<file path="config.mk">
export PLATFORM = ihp-sg13g2
export DESIGN_NAME = ucontrol_collatz
export DESIGN_NICKNAME = d
export VERILOG_FILES = /design/src/rtl/ucontrol_collatz_pkg.sv /design/src/rtl/ucontrol_collatz.sv
export SDC_FILE = /design/constraint.sdc
export NUM_CORES = 1
export LEC_CHECK = 0
export BUFFER_PORTS_ARGS = -buffer_cell sg13g2_buf_2
export CELL_PAD_IN_SITES_DETAIL_PLACEMENT = 0
export CELL_PAD_IN_SITES_GLOBAL_PLACEMENT = 1
export CORE_MARGIN = 25
export CORE_UTILIZATION = 29
export CTS_BUF_LIST = sg13g2_buf_16
export DETAILED_ROUTE_END_ITERATION = 7
export PLACE_DENSITY_LB_ADDON = 0.1
export SYNTH_ARGS = -nofsm -noshare
export SYNTH_HDL_FRONTEND = slang
export SYNTH_SLANG_ARGS = --single-unit
</file>
<file path="constraint.sdc">
create_clock -name uCONTROL_CLOCK_50 -period 1.09 [get_ports uCONTROL_CLOCK_50]
set_input_delay 0.109 -clock uCONTROL_CLOCK_50 [delete_from_list [all_inputs] [get_ports uCONTROL_CLOCK_50]]
set_output_delay 0.109 -clock uCONTROL_CLOCK_50 [all_outputs]
set_load 0.005 [all_outputs]
</file>
<file path="src/rtl/ucontrol_collatz_pkg.sv">
// rtl/ucontrol_collatz_pkg.sv - shared encodings for the Collatz micro-controller
package ucontrol_collatz_pkg;

  typedef enum logic [4:0] {
    S_IDLE,
    S_INIT_LD,
    S_INIT_WB,
    S_CLR1,
    S_CLR3,
    S_CHK0,
    S_CHK1,
    S_PAR,
    S_EV_LD,
    S_EV_SH,
    S_EV_WB,
    S_OD_DBL_LD,
    S_OD_DBL_WB,
    S_OD_ADD_LD,
    S_OD_ADD_WB,
    S_OD_INC_LD,
    S_OD_INC_WB,
    S_CNT_LD,
    S_CNT_WB,
    S_DONE,
    S_ERR
  } state_t;

  localparam logic [3:0] ALU_PASSA = 4'h0;
  localparam logic [3:0] ALU_ADD   = 4'h1;
  localparam logic [3:0] ALU_INCA  = 4'h2;
  localparam logic [3:0] ALU_DECA  = 4'h3;
  localparam logic [3:0] ALU_LSBA  = 4'h4;

  localparam logic [2:0] MUX_R0      = 3'd0;
  localparam logic [2:0] MUX_R1      = 3'd1;
  localparam logic [2:0] MUX_R2      = 3'd2;
  localparam logic [2:0] MUX_R3      = 3'd3;
  localparam logic [2:0] MUX_OPERAND = 3'd4;

  localparam logic [2:0] SEL_NONE = 3'b111;

  localparam logic [1:0] SH_HOLD = 2'b11;
  localparam logic [1:0] SH_SHR  = 2'b01;
  localparam logic [1:0] SH_SHL  = 2'b10;

endpackage

</file>
<file path="src/rtl/ucontrol_collatz.sv">
// rtl/ucontrol_collatz.sv - Moore FSM sequencing the datapath through Collatz iterations
module ucontrol_collatz
  import ucontrol_collatz_pkg::*;
#(
  parameter int DATAWIDTH_DECODER_SELECTION = 3,
  parameter int DATAWIDTH_MUX_SELECTION     = 3,
  parameter int DATAWIDTH_ALU_SELECTION     = 4,
  parameter logic [7:0] MAX_STEPS           = 8'd255
) (
  input  logic                                   uCONTROL_CLOCK_50,
  input  logic                                   uCONTROL_RESET_InHigh,
  input  logic                                   uCONTROL_start_InHigh,
  input  logic                                   uCONTROL_zero_InLow,
  input  logic                                   uCONTROL_carry_InLow,
  output logic [DATAWIDTH_DECODER_SELECTION-1:0] uCONTROL_decoderclearselection_OutBUS,
  output logic [DATAWIDTH_DECODER_SELECTION-1:0] uCONTROL_decoderloadselection_OutBUS,
  output logic [DATAWIDTH_MUX_SELECTION-1:0]     uCONTROL_muxselectionBUSA_OutBUS,
  output logic [DATAWIDTH_MUX_SELECTION-1:0]     uCONTROL_muxselectionBUSB_OutBUS,
  output logic [DATAWIDTH_ALU_SELECTION-1:0]     uCONTROL_aluselection_OutBUS,
  output logic                                   uCONTROL_regSHIFTERclear_OutLow,
  output logic                                   uCONTROL_regSHIFTERload_OutLow,
  output logic [1:0]                             uCONTROL_regSHIFTERshiftselection_OutLow,
  output logic                                   uCONTROL_busy_OutHigh,
  output logic                                   uCONTROL_done_OutHigh,
  output logic                                   uCONTROL_error_OutHigh
);

  state_t     state;
  state_t     state_next;
  logic [7:0] iter_cnt;
  logic [7:0] iter_cnt_inc;

  assign iter_cnt_inc = iter_cnt + 8'd1;

  // State register; reset always lands in IDLE
  always_ff @(posedge uCONTROL_CLOCK_50) begin
    if (uCONTROL_RESET_InHigh) state <= S_IDLE;
    else                       state <= state_next;
  end

  // Iteration counter: cleared when a new operand is taken, bumped once per completed step
  always_ff @(posedge uCONTROL_CLOCK_50) begin
    if (uCONTROL_RESET_InHigh)   iter_cnt <= 8'd0;
    else if (state == S_INIT_LD) iter_cnt <= 8'd0;
    else if (state == S_CNT_WB)  iter_cnt <= iter_cnt_inc;
  end

  // Next-state selection and Moore decode of the datapath control vector
  always_comb begin
    state_next                                = state;
    uCONTROL_decoderclearselection_OutBUS     = SEL_NONE;
    uCONTROL_decoderloadselection_OutBUS      = SEL_NONE;
    uCONTROL_muxselectionBUSA_OutBUS          = MUX_R0;
    uCONTROL_muxselectionBUSB_OutBUS          = MUX_R0;
    uCONTROL_aluselection_OutBUS              = ALU_PASSA;
    uCONTROL_regSHIFTERclear_OutLow           = 1'b1;
    uCONTROL_regSHIFTERload_OutLow            = 1'b1;
    uCONTROL_regSHIFTERshiftselection_OutLow  = SH_HOLD;
    uCONTROL_busy_OutHigh                     = 1'b1;
    uCONTROL_done_OutHigh                     = 1'b0;
    uCONTROL_error_OutHigh                    = 1'b0;

    case (state)
      S_IDLE: begin
        uCONTROL_busy_OutHigh = 1'b0;
        if (uCONTROL_start_InHigh) state_next = S_INIT_LD;
      end
      S_INIT_LD: begin
        uCONTROL_muxselectionBUSA_OutBUS = MUX_OPERAND;
        uCONTROL_regSHIFTERload_OutLow   = 1'b0;
        state_next                       = S_INIT_WB;
      end
      S_INIT_WB: begin
        uCONTROL_decoderloadselection_OutBUS = MUX_R0;
        state_next                           = S_CLR1;
      end
      S_CLR1: begin
        uCONTROL_decoderclearselection_OutBUS = MUX_R1;
        state_next                            = S_CLR3;
      end
      S_CLR3: begin
        uCONTROL_decoderclearselection_OutBUS = MUX_R3;
        state_next                            = S_CHK0;
      end
      S_CHK0: begin
        state_next = uCONTROL_zero_InLow ? S_CHK1 : S_ERR;
      end
      S_CHK1: begin
        uCONTROL_aluselection_OutBUS = ALU_DECA;
        state_next = uCONTROL_zero_InLow ? S_PAR : S_DONE;
      end
      S_PAR: begin
        // A zero LSB means the running value is even
        uCONTROL_aluselection_OutBUS = ALU_LSBA;
        state_next = uCONTROL_zero_InLow ? S_OD_DBL_LD : S_EV_LD;
      end
      S_EV_LD: begin
        uCONTROL_regSHIFTERload_OutLow = 1'b0;
        state_next                     = S_EV_SH;
      end
      S_EV_SH: begin
        uCONTROL_regSHIFTERshiftselection_OutLow = SH_SHR;
        state_next                               = S_EV_WB;
      end
      S_EV_WB: begin
        uCONTROL_decoderloadselection_OutBUS = MUX_R0;
        state_next                           = S_CNT_LD;
      end
      S_OD_DBL_LD: begin
        uCONTROL_aluselection_OutBUS   = ALU_ADD;
        uCONTROL_regSHIFTERload_OutLow = 1'b0;
        state_next = uCONTROL_carry_InLow ? S_OD_DBL_WB : S_ERR;
      end
      S_OD_DBL_WB: begin
        uCONTROL_decoderloadselection_OutBUS = MUX_R1;
        state_next                           = S_OD_ADD_LD;
      end
      S_OD_ADD_LD: begin
        uCONTROL_muxselectionBUSA_OutBUS = MUX_R1;
        uCONTROL_aluselection_OutBUS     = ALU_ADD;
        uCONTROL_regSHIFTERload_OutLow   = 1'b0;
        state_next = uCONTROL_carry_InLow ? S_OD_ADD_WB : S_ERR;
      end
      S_OD_ADD_WB: begin
        uCONTROL_decoderloadselection_OutBUS = MUX_R1;
        state_next                           = S_OD_INC_LD;
      end
      S_OD_INC_LD: begin
        uCONTROL_muxselectionBUSA_OutBUS = MUX_R1;
        uCONTROL_aluselection_OutBUS     = ALU_INCA;
        uCONTROL_regSHIFTERload_OutLow   = 1'b0;
        state_next = uCONTROL_carry_InLow ? S_OD_INC_WB : S_ERR;
      end
      S_OD_INC_WB: begin
        uCONTROL_decoderloadselection_OutBUS = MUX_R0;
        state_next                           = S_CNT_LD;
      end
      S_CNT_LD: begin
        uCONTROL_muxselectionBUSA_OutBUS = MUX_R3;
        uCONTROL_aluselection_OutBUS     = ALU_INCA;
        uCONTROL_regSHIFTERload_OutLow   = 1'b0;
        state_next = uCONTROL_carry_InLow ? S_CNT_WB : S_ERR;
      end
      S_CNT_WB: begin
        uCONTROL_decoderloadselection_OutBUS = MUX_R3;
        state_next = (iter_cnt_inc == MAX_STEPS) ? S_ERR : S_CHK1;
      end
      S_DONE: begin
        uCONTROL_busy_OutHigh = 1'b0;
        uCONTROL_done_OutHigh = 1'b1;
        if (uCONTROL_start_InHigh) state_next = S_INIT_LD;
      end
      S_ERR: begin
        uCONTROL_busy_OutHigh  = 1'b0;
        uCONTROL_error_OutHigh = 1'b1;
        if (uCONTROL_start_InHigh) state_next = S_INIT_LD;
      end
      default: state_next = S_IDLE;
    endcase
  end

endmodule
</file>
==> results of run 1 <==
kinds of logic after synthesis:
logic type | share of synthesized area (%)
AO/OA/AOI/OAI | 14.3
XOR/XNOR | 6.11
buffers and inverters | 10.2
flip-flops | 29.8
other | 0.679
AND/OR/NAND/NOR | 39.0
metal layers:
layer / vias up / GRT usage, %
Metal5: - / 0
Metal2: 526 / 8.83
Metal4: 0 / 0
Metal1: 695 / -
Metal3: 6 / 7.12
Yosys cell counts, types with 3 or more instances:
| cell type | n | share of area, % |
|---|---|---|
| a21oi_1 | 13 | 5.5 |
| a221oi_1 | 4 | 2.7 |
| and2_1 | 4 | 1.7 |
| buf_1 | 10 | 3.4 |
| buf_2 | 4 | 1.7 |
| dfrbpq_1 | 13 | 30 |
| inv_1 | 6 | 1.5 |
| nand2_1 | 15 | 5.1 |
| nand2b_1 | 7 | 3.0 |
| nand3_1 | 6 | 2.5 |
| nor2_1 | 22 | 7.5 |
| nor2b_1 | 9 | 3.8 |
| nor3_1 | 9 | 3.8 |
| o21ai_1 | 9 | 3.8 |
| or2_1 | 4 | 1.7 |
| or3_1 | 3 | 1.8 |
| xnor2_1 | 6 | 4.1 |
| xor2_1 | 3 | 2.0 |
report_power, final:
part | internal [W] | switching [W]
Combinational | 0.000643 | 0.000687
Clock | 0.000403 | 0.000136
Sequential | 0.000737 | 0.0000450
path summary, 6_finish.rpt:
check	endpoint	cells past startpoint
hold / removal	state[4]	2
setup / recovery	uCONTROL_aluselection_OutBUS[0]	7
setup reg to reg	state[2]	7
hold reg to reg	iter_cnt[7]	2
final cells by class:
class | count | area (um^2)
fill | 502 | 4200
multi-input combinational | 131 | 1290
sequential | 13 | 644
timing repair buffer | 66 | 610
tie | 20 | 145
clock buffer | 3 | 136
inverter | 6 | 36.3
clock inverter | 1 | 5.44
metrics by stage:
step / total power, W / instance area, um^2 / setup slack, ns / std cells
2_1_floorplan: 0.00152 / 2270 / 0.172 / 188
3_3_place_gp: 0.00197 / 2580 / 0.0254 / 231
3_5_place_dp: 0.00196 / 2580 / 0.0364 / 231
4_1_cts: 0.00254 / 2750 / 0.000765 / 235
5_1_grt: 0.00285 / 2860 / -0.00591 / 240
6_report: 0.00265 / 2860 / 0.0672 / 240
placed cells by master, fill, tap and decap left out, drive strengths merged, types with 4 or more instances in the layout:
| cell type | count |
|---|---|
| buf | 69 |
| nand3 | 6 |
| tiehi | 16 |
| nand2b | 8 |
| a221oi | 4 |
| nor2 | 23 |
| a21oi | 13 |
| nand2 | 15 |
| o21ai | 9 |
| xnor2 | 6 |
| nor3 | 10 |
| or2 | 4 |
| nor2b | 11 |
| and2 | 4 |
| tielo | 4 |
| inv | 7 |
| dfrbpq | 13 |
state kept, by name, summed over array words and instances, names as in the netlist:
signal,cells
iter_cnt,8
state,5
worst max-delay path: stages (launching register included):
cell and delay (ns):
dfrbpq_2 0.19, buf_8 0.08, buf_2 0.09, buf_2 0.09, o21ai_1 0.10, nand2_1 0.07
a21oi_1 0.08, buf_2 0.09
what timing repair did:
action,CTS,global route
setup buffers,0,5
gates resized for setup,10,18
hold endpoints to repair,0,0
setup endpoints to repair,10,15
pin swaps,2,2
==> flow_metrics.env, run 1 <==
export IMPL_drt_metal2_wl_mm=2.64
export IMPL_gr_usage_all_layers_pct=3.95
export IMPL_cts_sinks=13
export IMPL_cts_root_buffer="buf_16"
export IMPL_cts_hold_repair_buffers=0
export IMPL_antenna_cells=0
export IMPL_wl_metal3_mm=2.45
export IMPL_clk_latency_ns=0.12
export IMPL_max_freq_ghz=0.978
export IMPL_syn_inst=170
export IMPL_tightest_slew_ns=0.183
export IMPL_clk_pin_slew_worst_paths_ns=0.02
export IMPL_hold_viol_final=0
export IMPL_hold_path_class="in -> reg"
export IMPL_crit_required_ns=0.98
export IMPL_drive_gt1_share_pct=23.8
export IMPL_vias_per_cell=5.11
export IMPL_synth_cell_types=34
export IMPL_power_density_nw_per_um2=926
export IMPL_synth_flop_cell="dfrbpq_1"
export IMPL_die_h_um=136
export IMPL_whs_ns=0.151
export IMPL_static_leakage_power_nw=266
export IMPL_layout_min_cycle_time_ns=1.02
export IMPL_start_util_pct=30.3
export IMPL_drv_fanout=0
export IMPL_grt_max_degree=9
export IMPL_num_vias=1227
export IMPL_ir_worst_vdd_uv=13800
export IMPL_dieWidth_um=136
export IMPL_cp_arrival_ns=0.91
export IMPL_drc=0
export IMPL_worst_setup_path_end_kind="primary output"
export IMPL_htree_levels=1
export IMPL_highest_layer="Metal4"
export IMPL_startpoint="state[0]"
export IMPL_routed_wl_mm=5.12
export IMPL_core_um2=7070
export IMPL_grt_pass1_vias=1385
export IMPL_min_period_over_period_pct=93.8
export IMPL_syn_avg_cell_area_um2=12.6
export IMPL_nNetsFinal=246
export IMPL_dieArea_um2=18500
export IMPL_slew_limit_headroom_pct=92.7
export IMPL_r2r_slack_ns=0.08
export IMPL_rsz0062_at_grt="true"
export IMPL_tns_ns=0
export IMPL_route_metal4_wl_um=23
export IMPL_overflow=0
export IMPL_crit_fanout=5
export IMPL_io_pins=28
export IMPL_cts_tree="built"
export IMPL_post_route_util_pct=40.5
export IMPL_netlist_area_um2=2140
export IMPL_holdCritStartpoint="uCONTROL_RESET_InHigh"
export IMPL_hpwlAfterDp_mm=4.28
export IMPL_num_rows=22
export IMPL_gp_congestion=0.499
export IMPL_clk_path_buf_depth=2
export IMPL_dr_pass1_iters=4
export IMPL_ant_nets=0
export IMPL_cts_buffers=3
export IMPL_drtIter0Drc=64
export IMPL_status="finished, final reports clean"
export IMPL_fin_skew_ns=0.000571
export IMPL_slew_viol_final=0
export IMPL_avgRoutedWirePerCell_um=21.3
export IMPL_area_delta_synth_final_pct=34.0
export IMPL_drv_cap=0
export IMPL_io_buffers=20
export IMPL_cp_start_kind="flop"
export IMPL_setup_viol=0
export IMPL_reg2reg_from="state[2]"
export IMPL_yosysWarnings=1
export IMPL_seq_area_frac_synth_pct=29.8
export IMPL_synth_seq_cells=13
export IMPL_taps=0
export IMPL_worstSetupPathType="reg -> out"
export IMPL_grt_antenna_before_repair=0
export IMPL_grt_pass1_wl_mm=8.26
Note: power is estimated with default switching activity, not from simulation.
==> inputs of run 2 (changes only) <==
--- a/config.mk
+++ b/config.mk
@@ -13,6 +13,8 @@
 export CTS_BUF_LIST = sg13g2_buf_16
 export DETAILED_ROUTE_END_ITERATION = 7
 export PLACE_DENSITY_LB_ADDON = 0.1
+export SETUP_SLACK_MARGIN = 0.3
+export SKIP_LAST_GASP = 1
 export SYNTH_ARGS = -nofsm -noshare
 export SYNTH_HDL_FRONTEND = slang
 export SYNTH_SLANG_ARGS = --single-unit
==> run 2 against run 1 <==
  * Combinational power up 32%
  * First-iteration DRC count up 39%
  * Design area grew 18%
  * Hold slack better by 0.0028 ns
  * Critical path depth stayed put
  * Critical path type is now reg -> reg
==> flow_metrics.env, run 2 (synthesis gave the netlist of run 1 again) <==
export IMPL_core_um2=7070
export IMPL_status="finished, final reports clean"
export IMPL_largest_register_ffs=8
export IMPL_avgRoutedWirePerCell_um=21.2
export IMPL_hpwlAfterDp_mm=4.31
export IMPL_swShare_pct=32.6
export IMPL_crit_fanout=5
export IMPL_grt_pass1_vias=1440
export IMPL_grt_antenna_before_repair=0
export IMPL_dieArea_um2=18500
export IMPL_final_cell_mix="buf_1, buf_2, tiehi"
export IMPL_slew_limit_headroom_pct=93.0
export IMPL_nFillCells=455
export IMPL_power_density_nw_per_um2=918
export IMPL_largest_register="iter_cnt"
export IMPL_slew_viol_final=0
export IMPL_p_clk_share_pct=17.3
export IMPL_hold_path_class="in -> reg"
export IMPL_internal_power_w=0.00209
export IMPL_num_rows=22
export IMPL_cts_sinks=13
export IMPL_grt_max_degree=9
export IMPL_dieWidth_um=136
export IMPL_gp_congestion=0.483
export IMPL_endpoint="iter_cnt[7]"
export IMPL_r2r_end="iter_cnt[7]"
export IMPL_hold_viol_final=0
export IMPL_drc=0
export IMPL_cts_root_buffer="buf_16"
export IMPL_crit_required_ns=1.09
export IMPL_tns_ns=0
export IMPL_clk_latency_ns=0.12
export IMPL_drv_cap=0
export IMPL_vias_per_cell=5.21
export IMPL_register_area_um2=646
export IMPL_num_vias=1387
export IMPL_max_freq_ghz=0.983
export IMPL_dr_pass1_iters=4
export IMPL_drive_gt1_share_pct=36.5
export IMPL_min_period_over_period_pct=93.3
export IMPL_drtIter0Drc=89
export IMPL_antenna_cells=0
export IMPL_ant_nets=0
export IMPL_die_h_um=136
export IMPL_gr_usage_all_layers_pct=4.23
export IMPL_fin_skew_ns=0.000671
export IMPL_io_buffers=20
export IMPL_setup_viol=0
export IMPL_static_leakage_power_nw=250
export IMPL_stdcell_count=266
export IMPL_cts_buffers=3
export IMPL_tightest_slew_ns=0.175
export IMPL_rsz0062_at_grt="true"
export IMPL_overflow=0
export IMPL_largestRegisters="iter_cnt: 8 flops, state: 5 flops"
export IMPL_reg2reg_from="state[4]"
export IMPL_pwr_share_seq_pct=26.2
export IMPL_rr_worst_depth=7
export IMPL_taps=0
export IMPL_start_util_pct=30.3
export IMPL_layout_commonest_cell="buf_1"
export IMPL_multi_input_area_um2=1400
export IMPL_ir_worst_vdd_uv=10500
export IMPL_worst_setup_path_end_kind="flop"
export IMPL_routed_wl_mm=5.63
export IMPL_worstSetupPathType="reg -> reg"
export IMPL_cp_arrival_ns=1.02
export IMPL_layout_min_cycle_time_ns=1.02
export IMPL_cts_tree="built"
export IMPL_htree_levels=1
export IMPL_place_inst=226
export IMPL_startpoint="state[4]"
export IMPL_min_delay_path_depth=2
export IMPL_r2r_slack_ns=0.07
export IMPL_io_pins=28
export IMPL_cp_start_kind="flop"
export IMPL_p_sw_w=0.00101
export IMPL_clk_path_buf_depth=2
export IMPL_nNetsFinal=272
export IMPL_drv_fanout=0
export IMPL_area_delta_synth_final_pct=57.6
export IMPL_pwr_share_comb_pct=56.5
export IMPL_clk_pin_slew_worst_paths_ns=0.02
export IMPL_grt_pass1_wl_mm=8.80
==> run 2: cell count changes in the layout (fill, tap and decap cells not counted), moves of 4 or more <==
cell     change
buf_8       +12
buf_1       +10
nor2_1      -10
nor2_2      +10
buf_2        +5
nand2_1      -4
nand2_2      +4
nor3_1       -4
nor3_2       +4
==> run 2: critical path, stage by stage, from the launching register on <==
cell,delay (ns)
dfrbpq_2,0.23
and2_1,0.13
buf_1,0.08
nand3_1,0.15
buf_1,0.12
nor2_2,0.05
xnor2_1,0.09
nor2_2,0.05
==> run 2: power by group through the flow <==
stage               registers (W)  clock network (W)  logic (W)
floorplan                0.000754                  0   0.000842
global placement         0.000795                  0    0.00122
detailed placement       0.000793                  0    0.00122
CTS                      0.000808           0.000549    0.00164
global route             0.000816           0.000566    0.00192
finish                   0.000810           0.000537    0.00175
==> run 2: repair_timing <==
item / 4_1_cts / 5_1_grt
hold buffers: 0 / 0
endpoints found under the setup margin: 29 / 29
resized for setup: 44 / 22
setup buffers: 29 / 7
pin swaps: 25 / 17
hold endpoints to repair: 0 / 0
==> run 2: metrics by stage <==
stage,cell area [um^2],utilization (%),hold slack [ns],power (W),worst slack (ns)
after global placement,2610,36.9,0.286,0.00202,-0.0143
after CTS,3190,45.2,0.143,0.00300,0.0701
after detailed placement,2610,36.9,0.275,0.00201,0.00345
after floorplan,2350,-,0.165,0.00160,0.187
after global routing,3370,47.7,0.153,0.00330,0.0118
final,3370,47.7,0.154,0.00309,0.0731
==> run 2: area by class of cell <==
class / instances / share of cell area, %
multi-input combinational: 131 / 41.5
timing repair buffer: 92 / 29.6
clock inverter: 1 / 0.162
tie: 20 / 4.31
sequential: 13 / 19.2
inverter: 6 / 1.29
clock buffer: 3 / 4.04
==> run 2: worst min-delay path by stage <==
stage,from,endpoint,slack [ns]
detailed placement,uCONTROL_RESET_InHigh,state[4],0.27
global route,uCONTROL_RESET_InHigh,state[4],0.15
global placement,uCONTROL_RESET_InHigh,state[4],0.29
CTS,uCONTROL_RESET_InHigh,state[4],0.14
floorplan,uCONTROL_RESET_InHigh,state[4],0.16
finish,uCONTROL_RESET_InHigh,state[4],0.15
==> run 2: routing by layer <==
metal   track usage [%]  vias to the layer above  wire, um
Metal5                0                        -         0
Metal4                0                        0       119
Metal3             7.02                       21      2510
Metal2             10.2                      616      3000
Metal1                -                      750         -
==> inputs of run 3 (changes only) <==
--- a/config.mk
+++ b/config.mk
@@ -8,7 +8,7 @@
 export BUFFER_PORTS_ARGS = -buffer_cell sg13g2_buf_2
 export CELL_PAD_IN_SITES_DETAIL_PLACEMENT = 0
 export CELL_PAD_IN_SITES_GLOBAL_PLACEMENT = 1
-export CORE_MARGIN = 25
+export CORE_MARGIN = 20
 export CORE_UTILIZATION = 29
 export CTS_BUF_LIST = sg13g2_buf_16
 export DETAILED_ROUTE_END_ITERATION = 7
==> run 3 against run 2 <==
  * Global-route usage up 0.67 points
  * Flip-flop and latch count unchanged
  * Power is 3.9% higher
  * Critical path type unchanged
  * Largest power group unchanged
  * Utilization is 0.40 points higher
==> flow_metrics.env, run 3 (synthesis gave the netlist of run 1 again) <==
export IMPL_pwr_share_comb_pct=58.2
export IMPL_gr_usage_all_layers_pct=4.90
export IMPL_slew_limit_headroom_pct=91.5
export IMPL_max_freq_ghz=0.939
export IMPL_drive_gt1_share_pct=40.6
export IMPL_swShare_pct=32.6
export IMPL_cts_tree="built"
export IMPL_crit_required_ns=1.05
export IMPL_post_route_util_pct=48.1
export IMPL_dieWidth_um=126
export IMPL_largestRegisters="iter_cnt: 8 flops, state: 5 flops"
export IMPL_cts_buffers=3
export IMPL_dpl_cell_area_um2=2590
export IMPL_min_period_over_period_pct=97.7
export IMPL_fin_skew_ns=0.000935
export IMPL_antenna_cells=0
export IMPL_worst_setup_path_end_kind="flop"
export IMPL_largest_register_ffs=8
export IMPL_hold_viol_final=0
export IMPL_avgRoutedWirePerCell_um=21.9
export IMPL_routed_wl_mm=5.71
export IMPL_tns_ns=0
export IMPL_htree_levels=1
export IMPL_crit_top_cell="buf_8"
export IMPL_grt_pass1_wl_mm=8.76
export IMPL_slowest_stage="dfrbpq_2"
export IMPL_p_clk_share_pct=17.0
export IMPL_overflow=0
export IMPL_p_sw_w=0.00105
export IMPL_ant_nets=0
export IMPL_drc=0
export IMPL_grt_pass1_vias=1427
export IMPL_drtIter0Drc=39
export IMPL_core_um2=7110
export IMPL_io_pins=28
export IMPL_cts_root_buffer="buf_16"
export IMPL_drv_cap=0
export IMPL_slew_viol_final=0
export IMPL_rsz0062_at_grt="true"
export IMPL_cp_arrival_ns=1.03
export IMPL_dieArea_um2=15800
export IMPL_drv_fanout=0
export IMPL_max_stage_delay_ns=0.20
export IMPL_crit_fanout=5
export IMPL_static_leakage_power_nw=256
export IMPL_dr_pass1_iters=4
export IMPL_grt_max_degree=9
export IMPL_nNetsFinal=267
export IMPL_vias_per_cell=5.28
export IMPL_area_delta_synth_final_pct=59.8
export IMPL_hold_path_class="in -> reg"
export IMPL_io_buffers=20
export IMPL_internal_power_w=0.00216
export IMPL_layout_min_cycle_time_ns=1.06
export IMPL_power_density_nw_per_um2=941
export IMPL_clk_path_buf_depth=2
export IMPL_status="finished, final reports clean"
export IMPL_postLayoutCellArea_um2=3420
export IMPL_gp_congestion=0.506
export IMPL_num_vias=1377
export IMPL_start_util_pct=30.1
export IMPL_worstSetupPathType="reg -> reg"
export IMPL_crit_chain="buf_8 > buf_8 > nand2b_2 > buf_1 > o21ai_1 > a221oi_1 > nor4_1"
export IMPL_taps=0
export IMPL_grt_antenna_before_repair=0
export IMPL_clk_pin_slew_worst_paths_ns=0.02
export IMPL_setup_slack_ns=0.0254
export IMPL_ir_worst_vdd_uv=6340
export IMPL_largest_register="iter_cnt"
export IMPL_die_h_um=126
export IMPL_cts_sinks=13
export IMPL_setup_viol=0
export IMPL_num_rows=22
export IMPL_clk_latency_ns=0.12
export IMPL_r2r_slack_ns=0.03
export IMPL_tightest_slew_ns=0.213
export IMPL_cp_start_kind="flop"
export IMPL_pre_cts_slack_ns=0.0106
export IMPL_final_cell_mix="buf_2, buf_1, tiehi"
export IMPL_hpwlAfterDp_mm=4.15
export IMPL_pwr_share_seq_pct=24.8
==> run 3: final cells by class <==
| class | count | area, um^2 |
|---|---|---|
| repair buffers | 87 | 985 |
| flip-flops and latches | 13 | 648 |
| multi-input cells | 131 | 1450 |
| fillers | 429 | 3690 |
| tie cells | 20 | 145 |
| inverters | 6 | 50.8 |
| clock buffers | 3 | 136 |
| clock inverters | 1 | 5.44 |
==> run 3: timing repair <==
action / in CTS / in global routing
endpoints found under the setup margin: 29 / 29
gates resized for setup: 51 / 24
pin swaps: 28 / 21
hold buffers: 0 / 0
setup buffers: 27 / 5
==> run 3: worst max-delay path, delay by kind of cell (launching register included) <==
family / cells / cell delay (ns)
simple gates: 2 / 0.26
buf+inv: 3 / 0.23
flops: 1 / 0.20
compound gates: 2 / 0.20
==> run 3: metrics by stage <==
| stage | hold WS [ns] | instances | total power [W] |
|---|---|---|---|
| 6_report | 0.154 | 261 | 0.00321 |
| 5_1_grt | 0.162 | 261 | 0.00340 |
| 4_1_cts | 0.146 | 256 | 0.00304 |
| 3_5_place_dp | 0.280 | 225 | 0.00193 |
| 3_3_place_gp | 0.291 | 225 | 0.00195 |
| 2_1_floorplan | 0.165 | 188 | 0.00160 |
==> run 3: final timing paths <==
path,from,to,depth (start not counted)
hold / removal,uCONTROL_RESET_InHigh,state[4],2
hold reg to reg,state[4],state[3],1
setup reg to reg,state[0],state[3],7
setup / recovery,state[0],state[3],7
==> run 3: metal layers <==
layer   wire [um]  vias up  global-route usage, %
Metal5          0        -                      0
Metal4         78        0                      0
Metal3       2600       14                   8.65
Metal2       3040      623                   11.3
Metal1          -      740                      -
==> run 3: power groups by stage <==
stage	Combinational, W	Sequential (W)	Clock (W)
final	0.00187	0.000798	0.000547
after global routing	0.00202	0.000804	0.000574
after CTS	0.00169	0.000793	0.000557
after detailed placement	0.00115	0.000778	0
after global placement	0.00117	0.000780	0
after floorplan	0.000842	0.000754	0
